File: config.mk
export PLATFORM = ihp-sg13g2
export DESIGN_NAME = sample_input_debouncer
export DESIGN_NICKNAME = d
export VERILOG_FILES = /design/src/rtl/sample_input_debouncer_pkg.sv /design/src/rtl/sample_input_debouncer_debounce_bit.sv /design/src/rtl/sample_input_debouncer.sv
export SDC_FILE = /design/constraint.sdc
export NUM_CORES = 1
export LEC_CHECK = 0
export ABC_AREA = 1
export BUFFER_PORTS_ARGS = -buffer_cell sg13g2_buf_2
export CORE_MARGIN = 20
export CORE_UTILIZATION = 60
export DETAILED_ROUTE_END_ITERATION = 12
export PLACE_DENSITY = 0.84
export SYNTH_ARGS = -nofsm -noshare
export SYNTH_HDL_FRONTEND = slang
export SYNTH_SLANG_ARGS = --single-unit
File: constraint.sdc
create_clock -name clk -period 2 [get_ports clk]
set_clock_uncertainty 0.1 [all_clocks]
set_input_delay 0.1 -clock clk [delete_from_list [all_inputs] [get_ports clk]]
set_output_delay 0.1 -clock clk [all_outputs]
set_load 0.01 [all_outputs]
File: src/rtl/sample_input_debouncer_pkg.sv
// Shared definitions for the switch input stage feeding the `sample` block.
package sample_input_debouncer_pkg;

    localparam int unsigned SAMPLE_IN_W        = 4;
    localparam int unsigned SAMPLE_CLK_HZ      = 50_000_000;
    localparam int unsigned SAMPLE_DEBOUNCE_MS = 10;

    // Stable cycles needed to accept a new switch level
    localparam int unsigned DEBOUNCE_CNT_MAX = (SAMPLE_CLK_HZ / 1000) * SAMPLE_DEBOUNCE_MS;

    typedef struct packed {
        logic stable;
        logic rise;
        logic fall;
    } db_bit_t;

endpackage

File: src/rtl/sample_input_debouncer_debounce_bit.sv
// One switch bit: synchroniser chain, qualification counter and stable level with edge strobes.
module sample_input_debouncer_debounce_bit
    import sample_input_debouncer_pkg::*;
#(
    parameter int unsigned SYNC_STAGES = 2,
    parameter int unsigned CNT_MAX     = 8
) (
    input  logic    clk_i,
    input  logic    rst_i,
    input  logic    raw_i,
    output db_bit_t bit_o,
    output logic    accept_c_o
);

    localparam int unsigned CNT_W = $clog2(CNT_MAX);

    logic [SYNC_STAGES-1:0] sync_q, sync_d;
    logic [CNT_W-1:0]       cnt_q, cnt_d;
    db_bit_t                bit_q, bit_d;
    logic                   sync_out;
    logic                   accept_c;

    // Counter only runs while the synced level disagrees with the accepted one
    always_comb begin
        sync_d   = {sync_q[SYNC_STAGES-2:0], raw_i};
        sync_out = sync_q[SYNC_STAGES-1];
        accept_c = (sync_out != bit_q.stable) && (cnt_q == CNT_W'(CNT_MAX - 1));
        cnt_d    = '0;
        bit_d    = bit_q;
        bit_d.rise = 1'b0;
        bit_d.fall = 1'b0;
        if (sync_out != bit_q.stable) begin
            if (accept_c) begin
                bit_d.stable = sync_out;
                bit_d.rise   = sync_out;
                bit_d.fall   = ~sync_out;
            end else begin
                cnt_d = cnt_q + CNT_W'(1);
            end
        end
    end

    always_ff @(posedge clk_i) begin
        if (rst_i) begin
            sync_q <= '0;
            cnt_q  <= '0;
            bit_q  <= '0;
        end else begin
            sync_q <= sync_d;
            cnt_q  <= cnt_d;
            bit_q  <= bit_d;
        end
    end

    assign bit_o      = bit_q;
    assign accept_c_o = accept_c;

endmodule

File: src/rtl/sample_input_debouncer.sv
// Synchronises and debounces the raw board switches into the {x,y,z,w} levels of `sample`,
// with per-bit edge strobes, a combined change strobe and a post-reset settle flag.
module sample_input_debouncer
    import sample_input_debouncer_pkg::*;
#(
    parameter int unsigned WIDTH       = SAMPLE_IN_W,
    parameter int unsigned SYNC_STAGES = 2,
    parameter int unsigned CNT_MAX     = DEBOUNCE_CNT_MAX
) (
    input  logic             clk,
    input  logic             rst,
    input  logic [WIDTH-1:0] sw_raw,
    output logic [WIDTH-1:0] sw_stable,
    output logic [WIDTH-1:0] rise,
    output logic [WIDTH-1:0] fall,
    output logic             changed,
    output logic             settled
);

    localparam int unsigned SETTLE_CYCLES = CNT_MAX + SYNC_STAGES;
    localparam int unsigned SETTLE_W      = $clog2(SETTLE_CYCLES);

    db_bit_t             bit_s [WIDTH];
    logic [WIDTH-1:0]    accept_c;
    logic [SETTLE_W-1:0] settle_cnt_q, settle_cnt_d;
    logic                settled_q, settled_d;
    logic                changed_q, changed_d;

    for (genvar g = 0; g < WIDTH; g++) begin : g_bit
        sample_input_debouncer_debounce_bit #(
            .SYNC_STAGES (SYNC_STAGES),
            .CNT_MAX     (CNT_MAX)
        ) u_bit (
            .clk_i      (clk),
            .rst_i      (rst),
            .raw_i      (sw_raw[g]),
            .bit_o      (bit_s[g]),
            .accept_c_o (accept_c[g])
        );

        assign sw_stable[g] = bit_s[g].stable;
        assign rise[g]      = bit_s[g].rise;
        assign fall[g]      = bit_s[g].fall;
    end

    // changed is registered from the same accept condition so it lines up with rise/fall
    always_comb begin
        changed_d    = |accept_c;
        settle_cnt_d = settle_cnt_q;
        settled_d    = settled_q;
        if (!settled_q) begin
            if (settle_cnt_q == SETTLE_W'(SETTLE_CYCLES - 1)) begin
                settled_d = 1'b1;
            end else begin
                settle_cnt_d = settle_cnt_q + SETTLE_W'(1);
            end
        end
    end

    always_ff @(posedge clk) begin
        if (rst) begin
            settle_cnt_q <= '0;
            settled_q    <= 1'b0;
            changed_q    <= 1'b0;
        end else begin
            settle_cnt_q <= settle_cnt_d;
            settled_q    <= settled_d;
            changed_q    <= changed_d;
        end
    end

    assign changed = changed_q;
    assign settled = settled_q;

endmodule

Yosys cells after proc, flatten, opt, wreduce, memory -nomap -nowiden. Index checks and enable logic that the tools add are counted.

Bits in registers: 117. Bits in latches: 0. Memory bits (writable): 0. Bits in read-only memories: 0. Bits of input ports: 6. Output and inout port bits: 14. Logic and storage cells: 71. Memories kept: 0.

$add $sub $neg: 5. Multiply operators: 0. Div/mod/pow operators: 0. Magnitude comparators: 0. Equality and inequality tests: 9. Shift-type cells: 0. Mux-type cells: 2. Bitwise logic cells: 14. Reductions and logical operators: 18.

Operators by type and width (count): $add A19 B1 Y19 const B (5); $eq A19 B19 Y1 const B (5); $reduce_or A3 Y1 (8); $not A1 Y1 (14); $reduce_and A2 Y1 (5); $logic_and A1 B1 Y1 (4); $ne A1 B1 Y1 (4); $reduce_or A4 Y1 (1); $mux W1 (2).

Longest topological paths before layout. Gate-level depths: netlist of run 1.

Depth in word-level cells: 4. Depth in mapped cells: 13. Depth with buffers taken out: 13.

Modules after synthesis. Synthesis of run 1 repeated with hierarchy kept, for this count alone.

Cells, all modules: 643. Area, all modules: 10151.6 um2.

By module, submodules not included: sample_input_debouncer_debounce_bit (times used 4, cells each 122, area an instance 1994.0 um2, sequential area each 1175.7 um2); sample_input_debouncer (times used 1, cells each 155, area an instance 2175.5 um2, sequential area each 1028.8 um2).

Worst setup path before layout of run 1. OpenSTA, ideal clock, no wires.

Path type: register to register. Start point: reg g_bit[1].u_bit.cnt_q[0]. End point: reg g_bit[1].u_bit.cnt_q[16]. Setup time: 0.120 ns. Arrival time: 1.357 ns. Data required time: 1.780 ns. Setup slack: 0.423 ns. Stages on the path, launching flop included: 14. Buffers on the path: 0. Clock period less this slack: 1.577 ns. Path through: dfrbpq_1 > nand2_2 > nor2b_2 > nand2_2 > nor2b_2 > nand2_2 > nor2b_2 > nand2_2 > nor2_2 > nand4_1 > nor4_2 > and2_1 > nor2_1 > nor2_1.

Cells in the longest elaborated chain, start to end: 3. Elaborated cells between the ends (all ways): 4. Classes of those cells: add/sub (1); eq/ne (1); reduce/logical (2).

Ends and longest elaborated chain: start, declared (RTL line sample_input_debouncer_debounce_bit.sv:18) `logic [CNT_W-1:0] cnt_q, cnt_d;`; start signal, assigned (RTL line sample_input_debouncer_debounce_bit.sv:50) `cnt_q <= cnt_d;`; branches (longest 3 deep; another with $add A19 B1 Y19).

Parallel ways; which one is timed is not known. A chain may end at the register's enable or synchronous reset.

Worst setup path after layout of run 1.
Start point: reg g_bit[2].u_bit.cnt_q[0]. End point: reg g_bit[2].u_bit.cnt_q[17].

Cells in the longest elaborated chain, start to end: 3. Elaborated cells between the ends (all ways): 4. Classes of those cells: add/sub (1); eq/ne (1); reduce/logical (2).

Ends and longest elaborated chain (RTL line): start, declared (sample_input_debouncer_debounce_bit.sv:18); start signal, assigned (sample_input_debouncer_debounce_bit.sv:50); branches (longest 3 deep; another with $add A19 B1 Y19).

Parallel ways; which one is timed is not known.

==> results of run 1 <==
==> cell type report <==
cell class | instances | area, um2 | area share
Multi-Input combinational cell | 372 | 3300 | 0.281
Tie cell | 117 | 849 | 0.0724
Clock buffer | 49 | 856 | 0.0730
Timing Repair Buffer | 52 | 459 | 0.0392
Sequential cell | 117 | 5730 | 0.489
Inverter | 86 | 472 | 0.0402
Clock inverter | 11 | 59.9 | 0.00511
==> flip-flops by register name, indices dropped and copies added (netlist names) <==
register and count:
g_bit.u_bit.bit_o 12, g_bit.u_bit.cnt_q 76, g_bit.u_bit.sync_q 8, settle_cnt_q 19, settled 1, changed 1
==> cell usage after synthesis, drive strengths merged <==
cell    count  area (um2)
a21o        3        38.1
a21oi       7        63.5
and2        5        45.4
and3        2        25.4
and4        2        29.0
buf         8        58.1
dfrbpq    117        5730
inv        86         472
nand2      48         374
nand2b      5        45.4
nand3      14         127
nand3b      1        12.7
nand4      17         185
nor2      129         940
nor2b      27         267
nor3       92         900
nor4       11         142
o21ai       5        45.4
tiehi       1        7.26
xor2        4        58.1
==> per-layer routing <==
| metal | vias up | GRT usage | routed length (um) |
|---|---|---|---|
| Metal2 | 1826 | 0.199 | 8230 |
| Metal3 | 116 | 0.0978 | 5420 |
| Metal1 | 2298 | - | - |
| Metal4 | 2 | 0 | 566 |
| Metal5 | - | 0 | 33 |
==> power by group <==
part,switching [mW],internal [mW]
Sequential,0.00546,3.18
Clock,0.690,1.20
Combinational,0.0510,0.0209
==> worst paths after layout <==
kind / slack, ns / endpoint / from / depth (start not counted)
worst max-delay path: 0.13 / g_bit[2].u_bit.cnt_q[17] / g_bit[2].u_bit.cnt_q[0] / 10
worst min register to register: 0.17 / g_bit[1].u_bit.sync_q[1] / g_bit[1].u_bit.sync_q[0] / 1
worst max register to register: 0.13 / g_bit[2].u_bit.cnt_q[17] / g_bit[2].u_bit.cnt_q[0] / 10
worst min-delay path: 0.11 / g_bit[1].u_bit.sync_q[0] / sw_raw[1] / 3
==> stage by stage <==
stage / hold slack, ns / worst slack (ns) / total power, mW / instance area (um2) / TNS, ns
floorplan: 0.0901 / 0.423 / 3.26 / 10400 / 0
global placement: 0.154 / 0.261 / 3.28 / 10600 / 0
detailed placement: 0.155 / 0.163 / 3.28 / 10600 / 0
CTS: 0.0985 / 0.146 / 5.17 / 11600 / 0
global route: 0.0944 / -0.0534 / 5.31 / 11700 / -0.115
finish: 0.108 / 0.132 / 5.15 / 11700 / 0
==> timing repair <==
item | in CTS | in global routing
hold buffers | 5 | 0
setup endpoints to repair | 0 | 8
resized for setup | 0 | 0
setup buffers | 0 | 16
endpoints found under the hold margin | 26 | 0
==> critical path, delay by kind of cell (launching register included) <==
kind | cells | cell delay [ns]
flops | 1 | 0.21
simple gates | 10 | 1.44
==> cells by family after synthesis <==
group	after synthesis	share of synthesized area
AOI/OAI and AO/OA	15	0.0154
DFF	117	0.599
and+or+nand+nor	353	0.323
buffers and inverters	94	0.0554
xor gates and xnor gates	4	0.00607
other	1	0.000759
==> metrics.cfg, run 1 <==
[timing]
drv_fanout=1
hold_viol=0
slew-limit-headroom=0.893
period_share=0.934
setup_viol=0
worstMarginPinSlew_ns=0.269
drv_slew=0
period_minus_slack_ns=1.87
max_freq_mhz=535

[cts]
clk_pin_slew_worst_paths_ns=0.04
cts_sinks=117
clk_root_buffer_cell=buf_4
clk_latency_ns=0.42
clk_path_buf_depth=3
cts_buffers=49
tritoncts=done
htree_levels=5

[setup_path]
arrival_ns=2.06
worst-setup-path-type=reg2reg
slowest_delay_ns=0.22
worstPathMaxFanout=5
cp-end-kind=register
path_cells=nand3_1 -> nor3_2 -> nand4_1 -> nor3_2 -> nand4_1 -> nor3_2 -> nand2_2 -> nor2b_2 -> nor2_1 -> nor2_1
critical_path.startpoint_type=register
slowest_stage=nand4_1
critPathRequiredTime_ns=2.19
cp_common_cell=nor3_2

[floorplan]
num_tap_cells=0
die-area_um2=27600
die_height_um=166
pin_count=20
rows=32
die_w_um=166
start_util=0.629
core_area_um2=15200

[power]
ir_drop_mv=5.65
p_per_area_nw_per_um2=439
leakagePower_nw=276

[cells_and_area]
drive_above_1_share=0.119
final_util=0.771
mostFrequentLayoutCell=nor2_1
diodes=0
final_cell_mix=128 x nor2_1, 117 x dfrbpq_1, 117 x tiehi
fillers=649
num-nets-final=801
stdcell_count=804
area_growth_pct=22.6

[placement]
io_buffers=19
placed_cells=723
place_congestion=0.501
dp_hpwl_mm=10.1

[routing]
routed_wl_mm=14.2
drt_pass1_iterations=4
postRouteAntennaNets=0
num_vias=4242
drtIter0Drc=141
vias_per_cell=5.28
drc_errors=0
post_drt_wl_per_cell_um=17.7

[global_route]
grt_max_degree=17
grt_usage=0.0711
grt_pass1_wl_mm=23.6
grt_overflow=0
grt_pass1_vias=4076
antenna_found_initial=0

[synth]
yosysSeqAreaShare=0.599
ys_types=26
yosysWarnings=1
syn-cell-area_um2=9570
yosys_register_bits=117
avgSynthCellArea_um2=16.4
netlist_instances=584

[status]
violations=max-fanout violations
outcome=finished with violations

[worst_hold_path]
min_path_type=in2reg

[job]
maxCapViolations=0

Power figures use the tool's default switching activity.
==> run 2: changes to the inputs <==
--- a/config.mk
+++ b/config.mk
@@ -9,3 +9,3 @@
 export BUFFER_PORTS_ARGS = -buffer_cell sg13g2_buf_2
-export CORE_MARGIN = 20
+export CORE_MARGIN = 24
 export CORE_UTILIZATION = 60
==> constraint.sdc (replaced) <==
create_clock -name clk -period 2 [get_ports clk]
set_clock_uncertainty 0.1 [all_clocks]
set_input_delay 0.3 -clock clk [delete_from_list [all_inputs] [get_ports clk]]
set_output_delay 0.3 -clock clk [all_outputs]
set_load 0.01 [all_outputs]
==> run 2 against run 1 <==
The flow still finishes with violations (max-fanout violations). Count of clock-buffer cells in the layout is the same. Power up 0.52%. Wire length grew 3.4%. Non-clock buffer count down 1. Combinational power is 1% lower. Utilization decreased by 0.36 points. First-iteration DRC count up 69%. Critical endpoint is now g_bit[2].u_bit.cnt_q[16].
==> metrics.cfg, run 2 (synthesis results as in run 1) <==
[routing]
drc_errors=0  ; unchanged
num_vias=4247  ; +0.12%
routed_wl_mm=14.7  ; +3.4%
drt_pass1_iterations=4  ; unchanged
drtIter0Drc=238  ; +69%
vias_per_cell=5.29  ; +0.24%
postRouteAntennaNets=0  ; unchanged
post_drt_wl_per_cell_um=18.3  ; +3.5%

[cells_and_area]
final_cell_mix=128 x nor2_1, 117 x dfrbpq_1, 117 x tiehi
area_growth_pct=22.5  ; about the same
diodes=0  ; unchanged
drive_above_1_share=0.123  ; +0.00388
stdcell_count=803  ; -0.12%
num-nets-final=800  ; -0.12%
mostFrequentLayoutCell=nor2_1
largest_register=g_bit.u_bit.cnt_q
largest_reg_flops=76  ; unchanged

[floorplan]
die_height_um=174  ; +4.8%
die_w_um=174  ; +4.8%
pin_count=20  ; unchanged
die-area_um2=30400  ; +9.9%
num_tap_cells=0  ; unchanged
core_area_um2=15300  ; +0.38%
start_util=0.626  ; -0.00239
rows=32  ; unchanged

[cts]
htree_levels=5  ; unchanged
clk_latency_ns=0.42  ; about the same
cts_sinks=117  ; unchanged
clk_path_buf_depth=3  ; unchanged
cts_buffers=49  ; unchanged
clk_pin_slew_worst_paths_ns=0.04  ; about the same
tritoncts=done
clk_root_buffer_cell=buf_4

[timing]
hold_viol=0  ; unchanged
max_freq_mhz=532  ; -0.55%
period_share=0.939  ; +0.00512
rsz0062_at_grt=true
drv_fanout=1  ; unchanged
period_minus_slack_ns=1.88  ; +0.0102 ns
slew-limit-headroom=0.905  ; +0.0117
drv_slew=0  ; unchanged
worstMarginPinSlew_ns=0.239  ; -0.0293 ns
setup_viol=0  ; unchanged
worst_slack_ns=0.121  ; -0.0102 ns

[setup_path]
critical_path.startpoint_type=register
arrival_ns=2.05  ; about the same
r2r_start=g_bit[2].u_bit.cnt_q[0]
cp-end-kind=register
worstPathMaxFanout=4  ; -1
crit_family=simple AND/OR/NAND/NOR gates
worst-path-buf-inv=3  ; +3
path_cells=nand3_1 -> nor3_2 -> nand4_1 -> buf_2 -> nor3_2 -> nand4_1 -> buf_2 -> nor3_2 -> nand2_2 -> inv_2 -> nor2_1 -> nor3_1
reg2reg_depth=12  ; +2
critPathRequiredTime_ns=2.17  ; -0.02 ns
worst-setup-path-type=reg2reg
r2r-end=g_bit[2].u_bit.cnt_q[16]
r2r_slack_ns=0.12  ; about the same
slowest_stage=dfrbpq_1
slowest_delay_ns=0.21  ; about the same
cp_common_cell=nor3_2

[placement]
place_congestion=0.483  ; -3.7%
placed_cells=724  ; +0.14%
io_buffers=19  ; unchanged
post-place-ws_ns=0.0557  ; -0.108 ns
dp_hpwl_mm=10.6  ; +5.0%

[power]
leakagePower_nw=291  ; +5.7%
p_int_mw=4.40  ; about the same
p_total_mw=5.17  ; +0.52%
power_frac_seq=0.615  ; -0.004
combPwrFrac=0.014  ; about the same
p_sw_frac=0.150  ; +0.00457
p_per_area_nw_per_um2=442  ; +0.62%
p_clk_frac=0.371  ; +0.004
ir_drop_mv=7.04  ; +24%
power_switching_mw=0.774  ; +3.7%

[global_route]
grt_pass1_wl_mm=24.6  ; +4.3%
grt_overflow=0  ; unchanged
grt_pass1_vias=4219  ; +3.5%
antenna_found_initial=0  ; unchanged
grt_max_degree=17  ; unchanged
grt_usage=0.0670  ; -0.00403

[worst_hold_path]
worstHoldEndpoint=g_bit[1].u_bit.cnt_q[4]
min_from=rst
min_path_type=in2reg
holdPathStages=4  ; +1

[status]
violations=max-fanout violations
outcome=finished with violations

[job]
maxCapViolations=0  ; unchanged

==> run 2: worst max path at each step <==
stage | depth (start not counted) | end | start
3_5_place_dp | 10 | g_bit[2].u_bit.cnt_q[16] | g_bit[2].u_bit.cnt_q[0]
2_1_floorplan | 13 | g_bit[1].u_bit.cnt_q[16] | g_bit[1].u_bit.cnt_q[0]
6_report | 12 | g_bit[2].u_bit.cnt_q[16] | g_bit[2].u_bit.cnt_q[0]
4_1_cts | 10 | g_bit[2].u_bit.cnt_q[16] | g_bit[2].u_bit.cnt_q[0]
5_1_grt | 12 | g_bit[2].u_bit.cnt_q[16] | g_bit[2].u_bit.cnt_q[0]
3_3_place_gp | 10 | g_bit[2].u_bit.cnt_q[18] | g_bit[2].u_bit.cnt_q[0]
==> run 2: worst reg2reg max path, stage delays in order (launching register included) <==
cell	delay (ns)
dfrbpq_1	0.21
nand3_1	0.16
nor3_2	0.18
nand4_1	0.14
buf_2	0.11
nor3_2	0.12
nand4_1	0.13
buf_2	0.11
nor3_2	0.14
nand2_2	0.12
inv_2	0.06
nor2_1	0.04
nor3_1	0.10
==> run 2: timing repair <==
item | 4_1_cts | 5_1_grt
resized for setup | 0 | 0
hold buffers | 4 | 0
hold endpoints to repair | 4 | 0
setup endpoints to repair | 0 | 10
setup buffers | 0 | 15
==> run 2: power by group through the flow <==
stage | combinational, mW | sequential, mW | clock [mW]
2_1_floorplan | 0.0486 | 3.21 | 0
3_3_place_gp | 0.0599 | 3.22 | 0
3_5_place_dp | 0.0609 | 3.22 | 0
4_1_cts | 0.0661 | 3.18 | 1.94
5_1_grt | 0.0825 | 3.18 | 2.08
6_report | 0.0712 | 3.18 | 1.92
==> run 2: layout make-up <==
cell class	count	area, um2
clock buffer	49	856
clock inverter	11	59.9
fill	615	3560
inverter	86	472
multi-input combinational	372	3300
sequential	117	5730
tie	117	849
timing repair buffer	51	448
==> run 2: metrics by stage <==
stage / area, um2 / utilization / hold slack, ns / setup TNS, ns
floorplan: 10400 / - / 0.146 / 0
global placement: 10600 / 0.695 / 0.153 / 0
detailed placement: 10600 / 0.695 / 0.153 / 0
CTS: 11600 / 0.760 / 0.0310 / 0
global route: 11700 / 0.767 / 0.0248 / -0.134
finish: 11700 / 0.767 / 0.0519 / 0
==> run 2: routing by layer <==
| metal | wire [um] | share of wire | GRT usage |
|---|---|---|---|
| Metal2 | 8390 | 0.57 | 0.185 |
| Metal3 | 5780 | 0.39 | 0.0939 |
| Metal4 | 550 | 0.037 | 0 |
| Metal5 | 0 | 0 | 0 |
==> run 3: changes to the inputs <==
--- a/config.mk
+++ b/config.mk
@@ -10,7 +10,8 @@
 export CORE_MARGIN = 24
-export CORE_UTILIZATION = 60
+export CORE_UTILIZATION = 61
 export DETAILED_ROUTE_END_ITERATION = 12
-export PLACE_DENSITY = 0.84
+export PLACE_DENSITY = 0.85
 export SYNTH_ARGS = -nofsm -noshare
 export SYNTH_HDL_FRONTEND = slang
+export SYNTH_HIERARCHICAL = 1
 export SYNTH_SLANG_ARGS = --single-unit
==> constraint.sdc (replaced) <==
create_clock -name clk -period 2 [get_ports clk]
set_clock_uncertainty 0.1 [all_clocks]
set_input_delay 0 -clock clk [delete_from_list [all_inputs] [get_ports clk]]
set_output_delay 0 -clock clk [all_outputs]
set_load 0.01 [all_outputs]
==> run 3 against run 2 <==
The run still ends with max-fanout violations unresolved. First-iteration DRC count rose by 20%. Register-to-register slack improved by 0.099 ns. Die area rose by 3.2%. Wire length rose by 8.3%. Largest cell class unchanged. Clock power barely moved. Sequential share of layout area fell by 2.5 points. Highest routed layer unchanged.
==> metrics.cfg, run 3 <==
[status]
outcome=finished with violations
violations=max-fanout violations

[power]
p_per_area_nw_per_um2=419  ; -5.2%
combPwrFrac=0.016  ; +0.002
power_frac_seq=0.616  ; about the same
p_sw_frac=0.147  ; -0.00239
p_int_mw=4.41  ; +0.26%
ir_drop_mv=5.06  ; -28%
leakagePower_nw=299  ; +2.8%
power_switching_mw=0.762  ; -1.6%
p_clk_frac=0.368  ; -0.003

[synth]
ys_types=23  ; -12%
syn-cell-area_um2=10200  ; +6.1%
synth-main-ff-cell=dfrbpq_1
yosysMostFrequentCell=dfrbpq_1
ys_top_cells_by_area=dfrbpq_1 56%, nor2_1 7.9%, nor3_1 6.7%
synth-xor-area-share=0.0257  ; +0.0197
netlist_instances=643  ; +10%
synth_comb_area_leader=simple AND/OR/NAND/NOR gates
yosysSeqAreaShare=0.565  ; -0.0346
synth_top_area_frac=0.565  ; -0.0346
yosysTopAreaCell=dfrbpq_1
avgSynthCellArea_um2=15.8  ; -3.6%
netlist_top_cells_count=117 x dfrbpq_1, 110 x nor2_1, 103 x inv_1
synth_compound_area_frac=0.0275  ; +0.0122
synthMuxAreaShare=0  ; unchanged
yosys.area_share.simple=0.317  ; -0.00651
yosys_register_bits=117  ; unchanged
yosysWarnings=7  ; +6

[floorplan]
die-area_um2=31300  ; +3.2%
core_area_um2=16000  ; +5.1%
rows=33  ; +3.1%
pin_count=20  ; unchanged
start_util=0.633  ; +0.00621
die_w_um=177  ; +1.6%
num_tap_cells=0  ; unchanged
die_height_um=177  ; +1.6%

[routing]
routed_wl_mm=15.9  ; +8.3%
drc_errors=0  ; unchanged
post_drt_wl_per_cell_um=18.6  ; +1.2%
drtIter0Drc=286  ; +20%
drt_pass1_iterations=5  ; +1
postRouteAntennaNets=0  ; unchanged
num_vias=4660  ; +9.7%
vias_per_cell=5.42  ; +2.6%

[worst_hold_path]
holdPathStages=4  ; unchanged
min_path_type=in2reg
min_from=rst

[global_route]
grt_pass1_wl_mm=26.6  ; +8.2%
metal2_usage=0.198  ; +0.0136
grt_pass1_vias=4562  ; +8.1%
grt_overflow=0  ; unchanged
antenna_found_initial=0  ; unchanged
grt-busiest-layer=Metal2
grt_usage=0.0714  ; +0.00438
grt_util_metal4=0.000434  ; +0.000434
globalRoutemetal3Util=0.0987  ; +0.00483
grt_max_degree=17  ; unchanged

[cells_and_area]
area_growth_pct=21.7
largest_register=g_bit.u_bit/cnt_q
num-nets-final=856  ; +7.0%
largest_reg_flops=76  ; unchanged
final_util=0.770  ; +0.00256
diodes=0  ; unchanged
final_cell_mix=117 x dfrbpq_1, 117 x tiehi, 114 x inv_1
stdcell_count=859  ; +7.0%
final_cell_area_um2=12400  ; +5.4%
drive_above_1_share=0.119  ; -0.00454

[timing]
hold_viol=0  ; unchanged
drv_fanout=1  ; unchanged
period_share=0.890  ; -0.0494
max_freq_mhz=562  ; +5.6%
worstMarginPinSlew_ns=0.332  ; +0.0927 ns
period_minus_slack_ns=1.78  ; -0.0988 ns
worst_slack_ns=0.220  ; +0.0988 ns
final.setup.tns_ns=0  ; unchanged
rsz0062_at_grt=false
drv_slew=0  ; unchanged
setup_viol=0  ; unchanged
slew-limit-headroom=0.868  ; -0.0370

[cts]
clk_path_buf_depth=3  ; unchanged
clk_latency_ns=0.42  ; about the same
tritoncts=done
htree_levels=5  ; unchanged
clk_root_buffer_cell=buf_4
clk_pin_slew_worst_paths_ns=0.03  ; about the same
cts_buffers=49  ; unchanged
cts_sinks=117  ; unchanged

[placement]
place_area_um2=11200  ; +5.6%
placed_cells=785  ; +8.4%
io_buffers=19  ; unchanged
dp_hpwl_mm=11.5  ; +7.9%
post-place-ws_ns=0.261  ; +0.205 ns
place_congestion=0.490  ; +1.5%

[setup_path]
cp-end-kind=register
r2r_start=g_bit[1].u_bit/cnt_q[0]
critical_path.startpoint_type=register
critPathRequiredTime_ns=2.20  ; +0.03 ns
reg2reg_depth=9  ; -3
crit_start=g_bit[1].u_bit/cnt_q[0]
worst-setup-path-type=reg2reg
arrival_ns=1.98  ; -0.07 ns
worstPathMaxFanout=5  ; +1

[job]
maxCapViolations=0  ; unchanged

-- run 3: cell types whose count changed after synthesis, sizes merged, moves of 4 or more --
| cell | previous run | this run |
|---|---|---|
| nand3 | 14 | 25 |
| nor2b | 27 | 17 |
| o21ai | 5 | 0 |
| inv | 86 | 104 |
| tiehi | 1 | 5 |
| xnor2 | 0 | 11 |
| nand2 | 48 | 75 |
| nor2 | 129 | 113 |
| nand2b | 5 | 9 |
| and2 | 5 | 0 |
| a21oi | 7 | 24 |
-- run 3: layout make-up --
cell class | count | area (um2)
flip-flops and latches | 117 | 5730
fillers | 658 | 3700
tie cells | 117 | 849
multi-input cells | 409 | 3760
clock buffers | 49 | 856
inverters | 104 | 568
clock inverters | 11 | 59.9
repair buffers | 52 | 530
-- run 3: routing by layer --
metal	vias up	wire length [um]	part of all wire
Metal1	2462	-	-
Metal2	2052	9190	0.58
Metal3	146	6010	0.38
Metal4	0	747	0.047
Metal5	-	0	0
-- run 3: path summary, 6_finish.rpt --
path | to | slack [ns]
max reg2reg | g_bit[1].u_bit/cnt_q[16] | 0.22
min reg2reg | g_bit[3].u_bit/sync_q[1] | 0.16
min | g_bit[3].u_bit/bit_o[0] | 0.09
max | g_bit[1].u_bit/cnt_q[16] | 0.22
-- run 3: critical path, cell delays in order (launching register included) --
cell and delay, ns:
dfrbpq_1 0.20, nand2_2 0.08, nor3_2 0.14, nand4_1 0.26, nor3_2 0.20, nand4_1 0.27, nor4_2 0.24, nand3_1 0.12
nand2_1 0.05, nor2_1 0.03
-- run 3: logic make-up after synthesis --
| kind of cell | Yosys count |
|---|---|
| and+or+nand+nor | 363 |
| other | 5 |
| DFF | 117 |
| xor gates and xnor gates | 18 |
| buffers and inverters | 112 |
| AOI/OAI and AO/OA | 28 |
-- run 3: power groups by stage --
stage	Clock [mW]	Combinational (mW)	Sequential [mW]
6_report	1.90	0.0837	3.18
3_3_place_gp	0	0.0605	3.22
3_5_place_dp	0	0.0623	3.22
4_1_cts	1.92	0.0777	3.18
2_1_floorplan	0	0.0483	3.22
5_1_grt	2.06	0.0948	3.18
-- run 3: repair_timing --
action	4_1_cts	5_1_grt
hold endpoints to repair	41	0
setup buffers	0	1
resized for setup	0	0
hold buffers	13	0
endpoints found under the setup margin	0	1
-- run 3: per-stage QoR --
step / hold slack, ns / power, mW
after floorplan: -0.0472 / 3.26
after global placement: 0.0550 / 3.28
after detailed placement: 0.0543 / 3.28
after CTS: 0.0788 / 5.19
after global routing: 0.0748 / 5.34
final: 0.0924 / 5.17
